## config.mk

```make
export PLATFORM = ihp-sg13g2
export DESIGN_NAME = core_ctrl_fsm
export DESIGN_NICKNAME = d
export VERILOG_FILES = /design/src/rtl/core_ctrl_pkg.sv /design/src/rtl/core_ctrl_timeout.sv /design/src/rtl/core_ctrl_fsm.sv
export SDC_FILE = /design/constraint.sdc
export NUM_CORES = 1
export LEC_CHECK = 0
export BUFFER_PORTS_ARGS = -buffer_cell sg13g2_buf_2
export CAP_MARGIN = 20
export CORE_MARGIN = 25
export CORE_UTILIZATION = 40
export CTS_CLUSTER_SIZE = 4
export DETAILED_ROUTE_END_ITERATION = 7
export GPL_TIMING_DRIVEN = 1
export PLACE_DENSITY_LB_ADDON = 0.15
export SKIP_LAST_GASP = 1
export SLEW_MARGIN = 40
export SYNTH_ARGS = -nofsm -noshare
export SYNTH_HDL_FRONTEND = slang
export SYNTH_HIERARCHICAL = 1
export SYNTH_SLANG_ARGS = --single-unit
```

## constraint.sdc

```tcl
create_clock -name clk -period 2 [get_ports clk]
set_clock_uncertainty 0.2 [all_clocks]
set_input_delay 0.1 -clock clk [delete_from_list [all_inputs] [get_ports clk]]
set_output_delay 0.1 -clock clk [all_outputs]
set_load 0.02 [all_outputs]
```

## src/rtl/core_ctrl_pkg.sv

```systemverilog
// Shared encodings for the RV32I multi-cycle control sequencer: states,
// ctrlSig bit positions, datapath select codes and trap causes.
package core_ctrl_pkg;

    typedef enum logic [2:0] {
        FETCH  = 3'd0,
        DECODE = 3'd1,
        EXEC   = 3'd2,
        MEM    = 3'd3,
        WB     = 3'd4,
        TRAP   = 3'd7
    } state_t;

    localparam int unsigned CS_ALU    = 0;
    localparam int unsigned CS_IFRM   = 1;
    localparam int unsigned CS_SHIFT  = 2;
    localparam int unsigned CS_LOAD   = 3;
    localparam int unsigned CS_STORE  = 4;
    localparam int unsigned CS_BRANCH = 5;
    localparam int unsigned CS_JALR   = 6;
    localparam int unsigned CS_JAL    = 7;
    localparam int unsigned CS_AUIPC  = 8;
    localparam int unsigned CS_LUI    = 9;
    localparam int unsigned CS_USED   = 10;

    localparam logic [1:0] PC_PLUS4 = 2'd0;
    localparam logic [1:0] PC_IMM   = 2'd1;
    localparam logic [1:0] PC_JALR  = 2'd2;

    localparam logic [1:0] WB_ALU  = 2'd0;
    localparam logic [1:0] WB_LOAD = 2'd1;
    localparam logic [1:0] WB_PC4  = 2'd2;
    localparam logic [1:0] WB_IMM  = 2'd3;

    localparam logic [1:0] CAUSE_NONE    = 2'd0;
    localparam logic [1:0] CAUSE_ILLEGAL = 2'd1;
    localparam logic [1:0] CAUSE_IMEM_TO = 2'd2;
    localparam logic [1:0] CAUSE_DMEM_TO = 2'd3;

    // Only the class bits that steer sequencing or selects are kept.
    typedef struct packed {
        logic ifrm;
        logic load;
        logic store;
        logic branch;
        logic jalr;
        logic jal;
        logic auipc;
        logic lui;
    } cls_t;

    function automatic cls_t decode_class(input logic [CS_USED-1:0] c);
        cls_t r;
        r.ifrm   = c[CS_IFRM];
        r.load   = c[CS_LOAD];
        r.store  = c[CS_STORE];
        r.branch = c[CS_BRANCH];
        r.jalr   = c[CS_JALR];
        r.jal    = c[CS_JAL];
        r.auipc  = c[CS_AUIPC];
        r.lui    = c[CS_LUI];
        return r;
    endfunction

    function automatic logic is_legal(input logic [CS_USED-1:0] c);
        return c[CS_ALU] | c[CS_IFRM] | c[CS_SHIFT] | c[CS_LOAD] | c[CS_STORE] |
               c[CS_BRANCH] | c[CS_JALR] | c[CS_JAL] | c[CS_AUIPC] | c[CS_LUI];
    endfunction

endpackage

```

## src/rtl/core_ctrl_timeout.sv

```systemverilog
// 8-bit wait counter: clears on clr, counts while en, saturates at LIMIT and
// flags expiry once the count has reached LIMIT.
module core_ctrl_timeout #(
    parameter int unsigned LIMIT = 255
) (
    input  logic clk,
    input  logic rst_n,
    input  logic clr,
    input  logic en,
    output logic expired
);

    logic [7:0] cnt_q;
    logic [7:0] cnt_d;

    assign expired = (cnt_q == 8'(LIMIT));

    always_comb begin
        cnt_d = cnt_q;
        if (clr) begin
            cnt_d = '0;
        end else if (en && !expired) begin
            cnt_d = cnt_q + 8'd1;
        end
    end

    always_ff @(posedge clk or negedge rst_n) begin
        if (!rst_n) begin
            cnt_q <= '0;
        end else begin
            cnt_q <= cnt_d;
        end
    end

endmodule

```

## src/rtl/core_ctrl_fsm.sv

```systemverilog
// Multi-cycle fetch/decode/exec/mem/writeback sequencer for the RV32I core.
// Optional CORE_CTRL_PERF_EN adds cyc_cnt/instret performance counters.
module core_ctrl_fsm
    import core_ctrl_pkg::*;
#(
    parameter int unsigned CTRL_W      = 16,
    parameter int unsigned TIMEOUT_CYC = 255
) (
    input  logic              clk,
    input  logic              rst_n,
    input  logic [CTRL_W-1:0] ctrl_sig,
    input  logic              br_taken,
    input  logic              imem_ready,
    input  logic              dmem_ready,
    output logic              imem_req,
    output logic              ir_we,
    output logic              pc_we,
    output logic [1:0]        pc_sel,
    output logic              alu_a_sel,
    output logic              alu_b_sel,
    output logic              dmem_req,
    output logic              dmem_we,
    output logic              rf_we,
    output logic [1:0]        wb_sel,
    output logic [2:0]        state,
    output logic              trap,
    output logic [1:0]        trap_cause
`ifdef CORE_CTRL_PERF_EN
    ,
    output logic [31:0]       cyc_cnt,
    output logic [31:0]       instret
`endif
);

    state_t     state_q, state_d;
    cls_t       class_q, class_d;
    logic [1:0] cause_q, cause_d;
    logic       run_q;
    logic       to_clr, to_en, to_expired;
    logic       exec_jump;
    logic       unused_ctrl_hi;

    assign unused_ctrl_hi = ^ctrl_sig[CTRL_W-1:CS_USED];

    // run_q holds every output low until the first edge after reset release.
    assign exec_jump = !(class_q.load | class_q.store) && !class_q.branch &&
                       (class_q.jal | class_q.jalr);

    assign to_clr = (state_d != state_q);
    assign to_en  = ((state_q == FETCH) && run_q && !imem_ready) ||
                    ((state_q == MEM) && !dmem_ready);

    core_ctrl_timeout #(
        .LIMIT(TIMEOUT_CYC)
    ) u_timeout (
        .clk    (clk),
        .rst_n  (rst_n),
        .clr    (to_clr),
        .en     (to_en),
        .expired(to_expired)
    );

    always_comb begin
        state_d = state_q;
        class_d = class_q;
        cause_d = cause_q;
        case (state_q)
            FETCH: begin
                if (run_q) begin
                    if (imem_ready) begin
                        state_d = DECODE;
                    end else if (to_expired) begin
                        state_d = TRAP;
                        cause_d = CAUSE_IMEM_TO;
                    end
                end
            end
            DECODE: begin
                class_d = decode_class(ctrl_sig[CS_USED-1:0]);
                if (!is_legal(ctrl_sig[CS_USED-1:0])) begin
                    state_d = TRAP;
                    cause_d = CAUSE_ILLEGAL;
                end else begin
                    state_d = EXEC;
                end
            end
            EXEC: begin
                if (class_q.load || class_q.store) begin
                    state_d = MEM;
                end else if (class_q.branch) begin
                    state_d = FETCH;
                end else begin
                    state_d = WB;
                end
            end
            MEM: begin
                if (dmem_ready) begin
                    state_d = class_q.store ? FETCH : WB;
                end else if (to_expired) begin
                    state_d = TRAP;
                    cause_d = CAUSE_DMEM_TO;
                end
            end
            WB:      state_d = FETCH;
            TRAP:    state_d = TRAP;
            default: state_d = TRAP;
        endcase
    end

    always_comb begin
        imem_req  = 1'b0;
        ir_we     = 1'b0;
        pc_we     = 1'b0;
        pc_sel    = PC_PLUS4;
        alu_a_sel = 1'b0;
        alu_b_sel = 1'b0;
        dmem_req  = 1'b0;
        dmem_we   = 1'b0;
        rf_we     = 1'b0;
        wb_sel    = WB_ALU;
        case (state_q)
            FETCH: begin
                if (run_q) begin
                    imem_req = 1'b1;
                    ir_we    = imem_ready;
                end
            end
            EXEC: begin
                alu_a_sel = class_q.auipc | class_q.jal | class_q.branch;
                alu_b_sel = class_q.ifrm | class_q.load | class_q.store |
                            class_q.auipc | class_q.jal | class_q.branch;
                if (!(class_q.load || class_q.store)) begin
                    if (class_q.branch) begin
                        pc_we  = 1'b1;
                        pc_sel = br_taken ? PC_IMM : PC_PLUS4;
                    end else if (class_q.jal) begin
                        pc_we  = 1'b1;
                        pc_sel = PC_IMM;
                    end else if (class_q.jalr) begin
                        pc_we  = 1'b1;
                        pc_sel = PC_JALR;
                    end
                end
            end
            MEM: begin
                dmem_req = 1'b1;
                dmem_we  = class_q.store;
                pc_we    = class_q.store & dmem_ready;
            end
            WB: begin
                rf_we = 1'b1;
                pc_we = !exec_jump;
                if (class_q.load) begin
                    wb_sel = WB_LOAD;
                end else if (class_q.jal || class_q.jalr) begin
                    wb_sel = WB_PC4;
                end else if (class_q.lui) begin
                    wb_sel = WB_IMM;
                end
            end
            default: ;
        endcase
    end

    assign state      = state_q;
    assign trap       = (state_q == TRAP);
    assign trap_cause = cause_q;

    always_ff @(posedge clk or negedge rst_n) begin
        if (!rst_n) begin
            state_q <= FETCH;
            class_q <= '0;
            cause_q <= CAUSE_NONE;
            run_q   <= 1'b0;
        end else begin
            state_q <= state_d;
            class_q <= class_d;
            cause_q <= cause_d;
            run_q   <= 1'b1;
        end
    end

`ifdef CORE_CTRL_PERF_EN
    logic [31:0] cyc_q;
    logic [31:0] ret_q;
    logic        retire;

    assign retire = (state_q == WB) ||
                    ((state_q == EXEC) && class_q.branch && !(class_q.load || class_q.store)) ||
                    ((state_q == MEM) && dmem_ready && class_q.store);

    always_ff @(posedge clk or negedge rst_n) begin
        if (!rst_n) begin
            cyc_q <= '0;
            ret_q <= '0;
        end else if (state_q != TRAP) begin
            cyc_q <= cyc_q + 32'd1;
            if (retire) begin
                ret_q <= ret_q + 32'd1;
            end
        end
    end

    assign cyc_cnt = cyc_q;
    assign instret = ret_q;
`endif

endmodule
```

==> run metrics, run 1 <==
Worst Path Required=roughly 1.9 ns; count leader, synth=dfrbpq_1; Synth area leaders=dfrbpq_1, mux2_1, a21oi_1, and2_1, nor3_1; share of cells above drive strength 1=19.6%; Post-Syn Area=about 2400 µm²; max-fanout violation count=0; Worst path max stage delay=around 0.36 ns; total gr overflow=0; CP max stage cell=dlygate4sd3_1; CP endpoint kind=flip-flop; initial core utilization=between 40% and 50%; Tapcells=0; Slew @ Worst Pin=approximately 0.28 ns; post-synthesis area per instance=15.6 µm²; antenna cell count=0; Layout Area Growth over Synthesis=24.3%; CP max FO=7; Multi-input gate area=1190 µm²; top-area cell type share of the netlist area=45.0%; Placeable Area=5810 µm²; maximum buffer depth of the clock tree=2; Synth top cells by count=dfrbpq_1, a21oi_1, inv_1; wire per inst=between 20 and 25 µm; initial antenna violation count=0; wirelength, routed=5250 µm; first-pass GRT wire length=about 8200 µm; I/O Pins=39; status=completed; crit path DAT=about 1.8 ns; All-Layer GR Usage=4.62%; critical path class=input port to flip-flop; Mapped Cells=~150; synth warn=4; Root Buffer=buf_4; fin. max-slew vios=0; setup TNS=0 ns; cell accounting for the most synthesized area=dfrbpq_1; most used cell along the critical path=o21ai_1; Slew HR=between 80 and 90%; vias in the first global route=~1400; drt pass-1 iters=4; clock latency at the later pin of the worst-skew pair=approximately 0.19 ns; hold_ws=about 0.033 ns; ys flop type=dfrbpq_1; Syn Nets=around 170; reg-to-reg slack, setup=between 0.15 and 0.2 ns; Netlist cell types=28; clk sink count=22; CTS Buf Count=5; CTS tree=built; Die W=~130 µm; final hold violations=0; IO buf count=32; Final setup violation count=0; largest net degree at the start of global routing=9; fill count=339; #FFs+latches synth=22; die area=~16000 µm²; cts repair resizes=0; sequential fraction of the synthesis area=45.0%; post-route cell area=between 2000 and 3000 µm²; antenna viol nets, final=0; Bufs and invs on worst path=4; final worst-path cycle share=between 90% and 100%; GPL Wtd Cong=0.506; Top Family by Delay on Critical Path=simple AND/OR/NAND/NOR gates; max-cap violation count=0; clk slew on worst S/H paths=0.05 ns; DRC=0; area post-placement=roughly 2700 µm²; Hold WC Path Type=input port to flip-flop; vias=around 1300; Final Critical Period=approximately 1.9 ns; worst-path cell chain=dlygate4sd3_1 > buf_2 > nor4_1 > nand3_1 > or2_1 > a221oi_1 > o21ai_1 > buf_4 > inv_1 > o21ai_1 > a21oi_1; Leak=0.193 µW; VDD IR max=around 0.0014 V; HPWL Detailed=between 4000 and 5000 µm; fmax=~530 MHz; RSZ-0062 raised after global routing=no; vias per cell=between 6 and 7; sequential cell area=1080 µm²; H-tree depth=2; Final #Nets=235; initial DRC count=between 100 and 150; pwr/cell area=approximately 270 nW/µm²; die height=approximately 130 µm; Cell Rows=20; CP Launch Type=input port
## timing repair
action / 4_1_cts / 5_1_grt
hold buffers: 9 / 0
setup endpoints to repair: 0 / 7
setup buffers: 0 / 3
endpoints found under the hold margin: 14 / 0
## logic make-up after synthesis
group / share of synthesized area [%]
flops: 45.0
compound gates: 13.6
mux: 6.82
buf+inv: 5.08
other cells: 0.303
simple gates: 29.1
## final timing paths
check / cells after the start / from / end
worst max-delay path: 11 / ctrl_sig[1] / u_timeout/cnt_q[0]
max in group asynchronous: 3 / rst_n / u_timeout/cnt_q[3]
min in group asynchronous: 2 / rst_n / trap_cause[1]
worst min-delay path: 5 / imem_ready / trap_cause[0]
worst min register to register: 2 / trap_cause[0] / trap_cause[0]
worst max register to register: 11 / u_timeout/cnt_q[4] / u_timeout/cnt_q[0]
## worst min-delay path, cell delays in order
cell     delay [ns]
buf_2          0.06
nor2b_1        0.06
nand3_1        0.07
nor3_1         0.05
a21oi_1        0.04
## state kept, by name, indices dropped and copies added (netlist names)
name and flops:
state 3, run_q 1, u_timeout/cnt_q 8, class_q 8
trap_cause 2
## area by class of cell
| cell class | instances | area share, % |
|---|---|---|
| Sequential cell | 22 | 36.2 |
| Clock inverter | 2 | 0.366 |
| Multi-Input combinational cell | 116 | 39.9 |
| Tie cell | 1 | 0.244 |
| Clock buffer | 5 | 2.44 |
| Inverter | 11 | 2.01 |
| Timing Repair Buffer | 57 | 18.8 |
## where the power goes
group          switching, µW  internal [µW]
clock                    102           95.2
combinational           13.9           20.3
sequential             0.912            579
## layout by cell type (no fill, tap or decap)
master         synthesis  routed
and3_1                 2       2
o21ai_1                9       9
and2_2                 1       1
or2_1                  2       2
nand4_1                4       4
and3_2                 1       1
nand2_1                9       9
nor4_1                 4       4
dlygate4sd3_1          0       9
nand3_1                9       9
nand2b_1               1       1
dfrbpq_1              22      22
a21o_1                 4       4
buf_4                  0       6
a21oi_1               13      13
buf_1                  1      15
nor2b_1                7       7
buf_2                  1      32
tiehi                  1       1
a221oi_1               3       3
inv_1                 11      13
nor3_1                10      10
nor2_1                10      10
and2_1                10      10
and4_1                 3       3
a22oi_1                3       3
mux2_1                 9       9
nor2_2                 1       1
or3_2                  1       1
## routing by layer
metal	routed length [µm]	vias up	track usage, %
Metal1	-	690	-
Metal3	2360	40	7.81
Metal2	2580	598	10.4
Metal4	305	0	0.553
Metal5	0	-	0
## metrics by stage
stage | setup slack [ns] | utilization (%) | std cells | total power (µW)
6_report | 0.120 | 51.2 | 214 | 812
5_1_grt | 0.00322 | 51.2 | 214 | 839
4_1_cts | 0.0422 | 50.7 | 211 | 814
3_5_place_dp | 0.109 | 46.8 | 195 | 611
3_3_place_gp | 0.153 | 46.8 | 195 | 610
2_1_floorplan | 0.252 | - | 153 | 593
(Power assumes the default switching activity.)
==> inputs of run 2 (changes only) <==
==> constraint.sdc (replaced) <==
create_clock -name clk -period 2 [get_ports clk]
set_clock_uncertainty 0.2 [all_clocks]
set_input_delay 0.2 -clock clk [delete_from_list [all_inputs] [get_ports clk]]
set_output_delay 0.2 -clock clk [all_outputs]
set_load 0.02 [all_outputs]
==> run metrics, run 2 (synthesis gave the netlist of run 1 again) <==
VDD IR max=0.00527 V (+270%); All-Layer GR Usage=4.72% (+0.11 points); drt pass-1 iters=4 (unchanged); vias=1332 (+0.30%); Final #Nets=232 (-1.3%); Slew HR=89.3% (+0.67 points); first-pass GRT wire length=8380 µm (+2.2%); share of cells above drive strength 1=20.4% (+0.75 points); final worst-path cycle share=95.8% (+1.8 points); final hold violations=0 (unchanged); antenna viol nets, final=0 (unchanged); CP endpoint kind=flip-flop; Final Power=815 µW (+0.39%); most frequent cells in the layout=buf_2, dfrbpq_1, buf_1, inv_1, a21oi_1; initial core utilization=41.2% (unchanged); HPWL Detailed=4310 µm (+4.5%); Cell Rows=20 (unchanged); fill count=349 (+2.9%); IO buf count=32 (unchanged); Root Buffer=buf_4; Placeable Area=5810 µm² (unchanged); Worst Path Required=1.87 ns (about the same); most common cell after layout, fill and taps aside=buf_2; Layout Area Growth over Synthesis=22.7%; CP max FO=7 (unchanged); wirelength, routed=5480 µm (+4.4%); antenna cell count=0 (unchanged); Leak=0.194 µW (+0.59%); RSZ-0062 raised after global routing=no; Final Critical Period=1.92 ns (+0.0355 ns); max-fanout violation count=0 (unchanged); vias in the first global route=1321 (-4.1%); max-cap violation count=0 (unchanged); H-tree depth=2 (unchanged); Multi-input gate area=1190 µm² (+0.15%); fmax=522 MHz (-1.9%); status=completed; clock latency at the later pin of the worst-skew pair=0.20 ns (about the same); clk slew on worst S/H paths=0.05 ns (about the same); fin. max-slew vios=0 (unchanged); wire length on Metal2=2940 µm (+14%); Slew @ Worst Pin=0.267 ns (-0.0169 ns); largest net degree at the start of global routing=9 (unchanged); CTS tree=built; Final setup violation count=0 (unchanged); setup TNS=0 ns (unchanged); CP Launch Point=ctrl_sig[1]; initial antenna violation count=0 (unchanged); maximum buffer depth of the clock tree=2 (unchanged); die height=127 µm (unchanged); die area=16200 µm² (unchanged); clk sink count=22 (unchanged); CP Launch Type=input port; Metal4 routed wirelength=132 µm (-57%); RR Startpoint=u_timeout/cnt_q[4]; Die W=127 µm (unchanged); crit path DAT=1.78 ns (+0.03 ns); Tapcells=0 (unchanged); total gr overflow=0 (unchanged); Hold WC Path Type=input port to flip-flop; GPL Wtd Cong=0.506 (about the same); DRC=0 (unchanged); vias per cell=6.31 (+1.7%); initial DRC count=80 (-27%); DR WL Metal3=2410 µm (+1.9%); sequential cell area=1080 µm² (unchanged); hold_ws=0.0187 ns (-0.0143 ns); I/O Pins=39 (unchanged); wire per inst=26.0 µm (+5.9%); pwr/cell area=277 nW/µm² (+1.7%); critical path class=input port to flip-flop; HP Start=ctrl_sig[4]; CTS Buf Count=5 (unchanged)
run 2: changes by cell type in the layout (fill, tap and decap cells not counted):
cell           change
dlygate4sd3_1      -2
and4_1             -1
and4_2             +1
buf_1              -1
run 2: stage by stage:
stage | worst slack, ns | instance area [µm²] | instances | util [%]
2_1_floorplan | 0.252 | 2390 | 153 | -
3_3_place_gp | 0.159 | 2720 | 196 | 46.9
3_5_place_dp | 0.0839 | 2720 | 196 | 46.9
4_1_cts | 0.0735 | 2840 | 205 | 48.9
5_1_grt | 0.00969 | 2940 | 211 | 50.6
6_report | 0.0849 | 2940 | 211 | 50.6
run 2: worst max-delay path, cell delays in order:
cell and delay, ns:
dlygate4sd3_1 0.37, buf_2 0.08, nor4_1 0.25, nand3_1 0.17, or2_1 0.16, a221oi_1 0.16
o21ai_1 0.10, buf_4 0.10, buf_1 0.08, nor3_1 0.11
run 2: power by group:
group          total (µW)  internal [µW]  switching [µW]
logic                32.3           18.2            14.0
registers             580            579           0.885
clock network         203           95.4             108
run 2: final cells by class:
class                      count  area share [%]
inverter                      11            2.04
multi-input combinational    116            40.5
timing repair buffer          54            17.7
clock buffer                   5            2.47
tie                            1           0.247
clock inverter                 2           0.371
sequential                    22            36.7
run 2: path summary, 6_finish.rpt:
check,endpoint,slack (ns),cells after the start
max reg2reg,u_timeout/cnt_q[1],0.17,10
max in group asynchronous,u_timeout/cnt_q[4],1.20,2
min in group asynchronous,trap_cause[0],0.06,1
min reg2reg,trap_cause[0],0.10,2
min,class_q[5],0.02,2
max,u_timeout/cnt_q[1],0.08,10
run 2: repair_timing:
item / in CTS / in global routing
hold endpoints to repair: 2 / 5
hold buffers: 2 / 5
setup buffers: 0 / 1
setup endpoints to repair: 0 / 6
gates resized for setup: 0 / 1
run 2: per-layer routing:
layer,up-vias,part of all wire [%],GRT usage [%]
Metal2,622,54,11.8
Metal5,-,0,0
Metal3,31,44,7.59
Metal1,679,-,-
Metal4,0,2.4,0
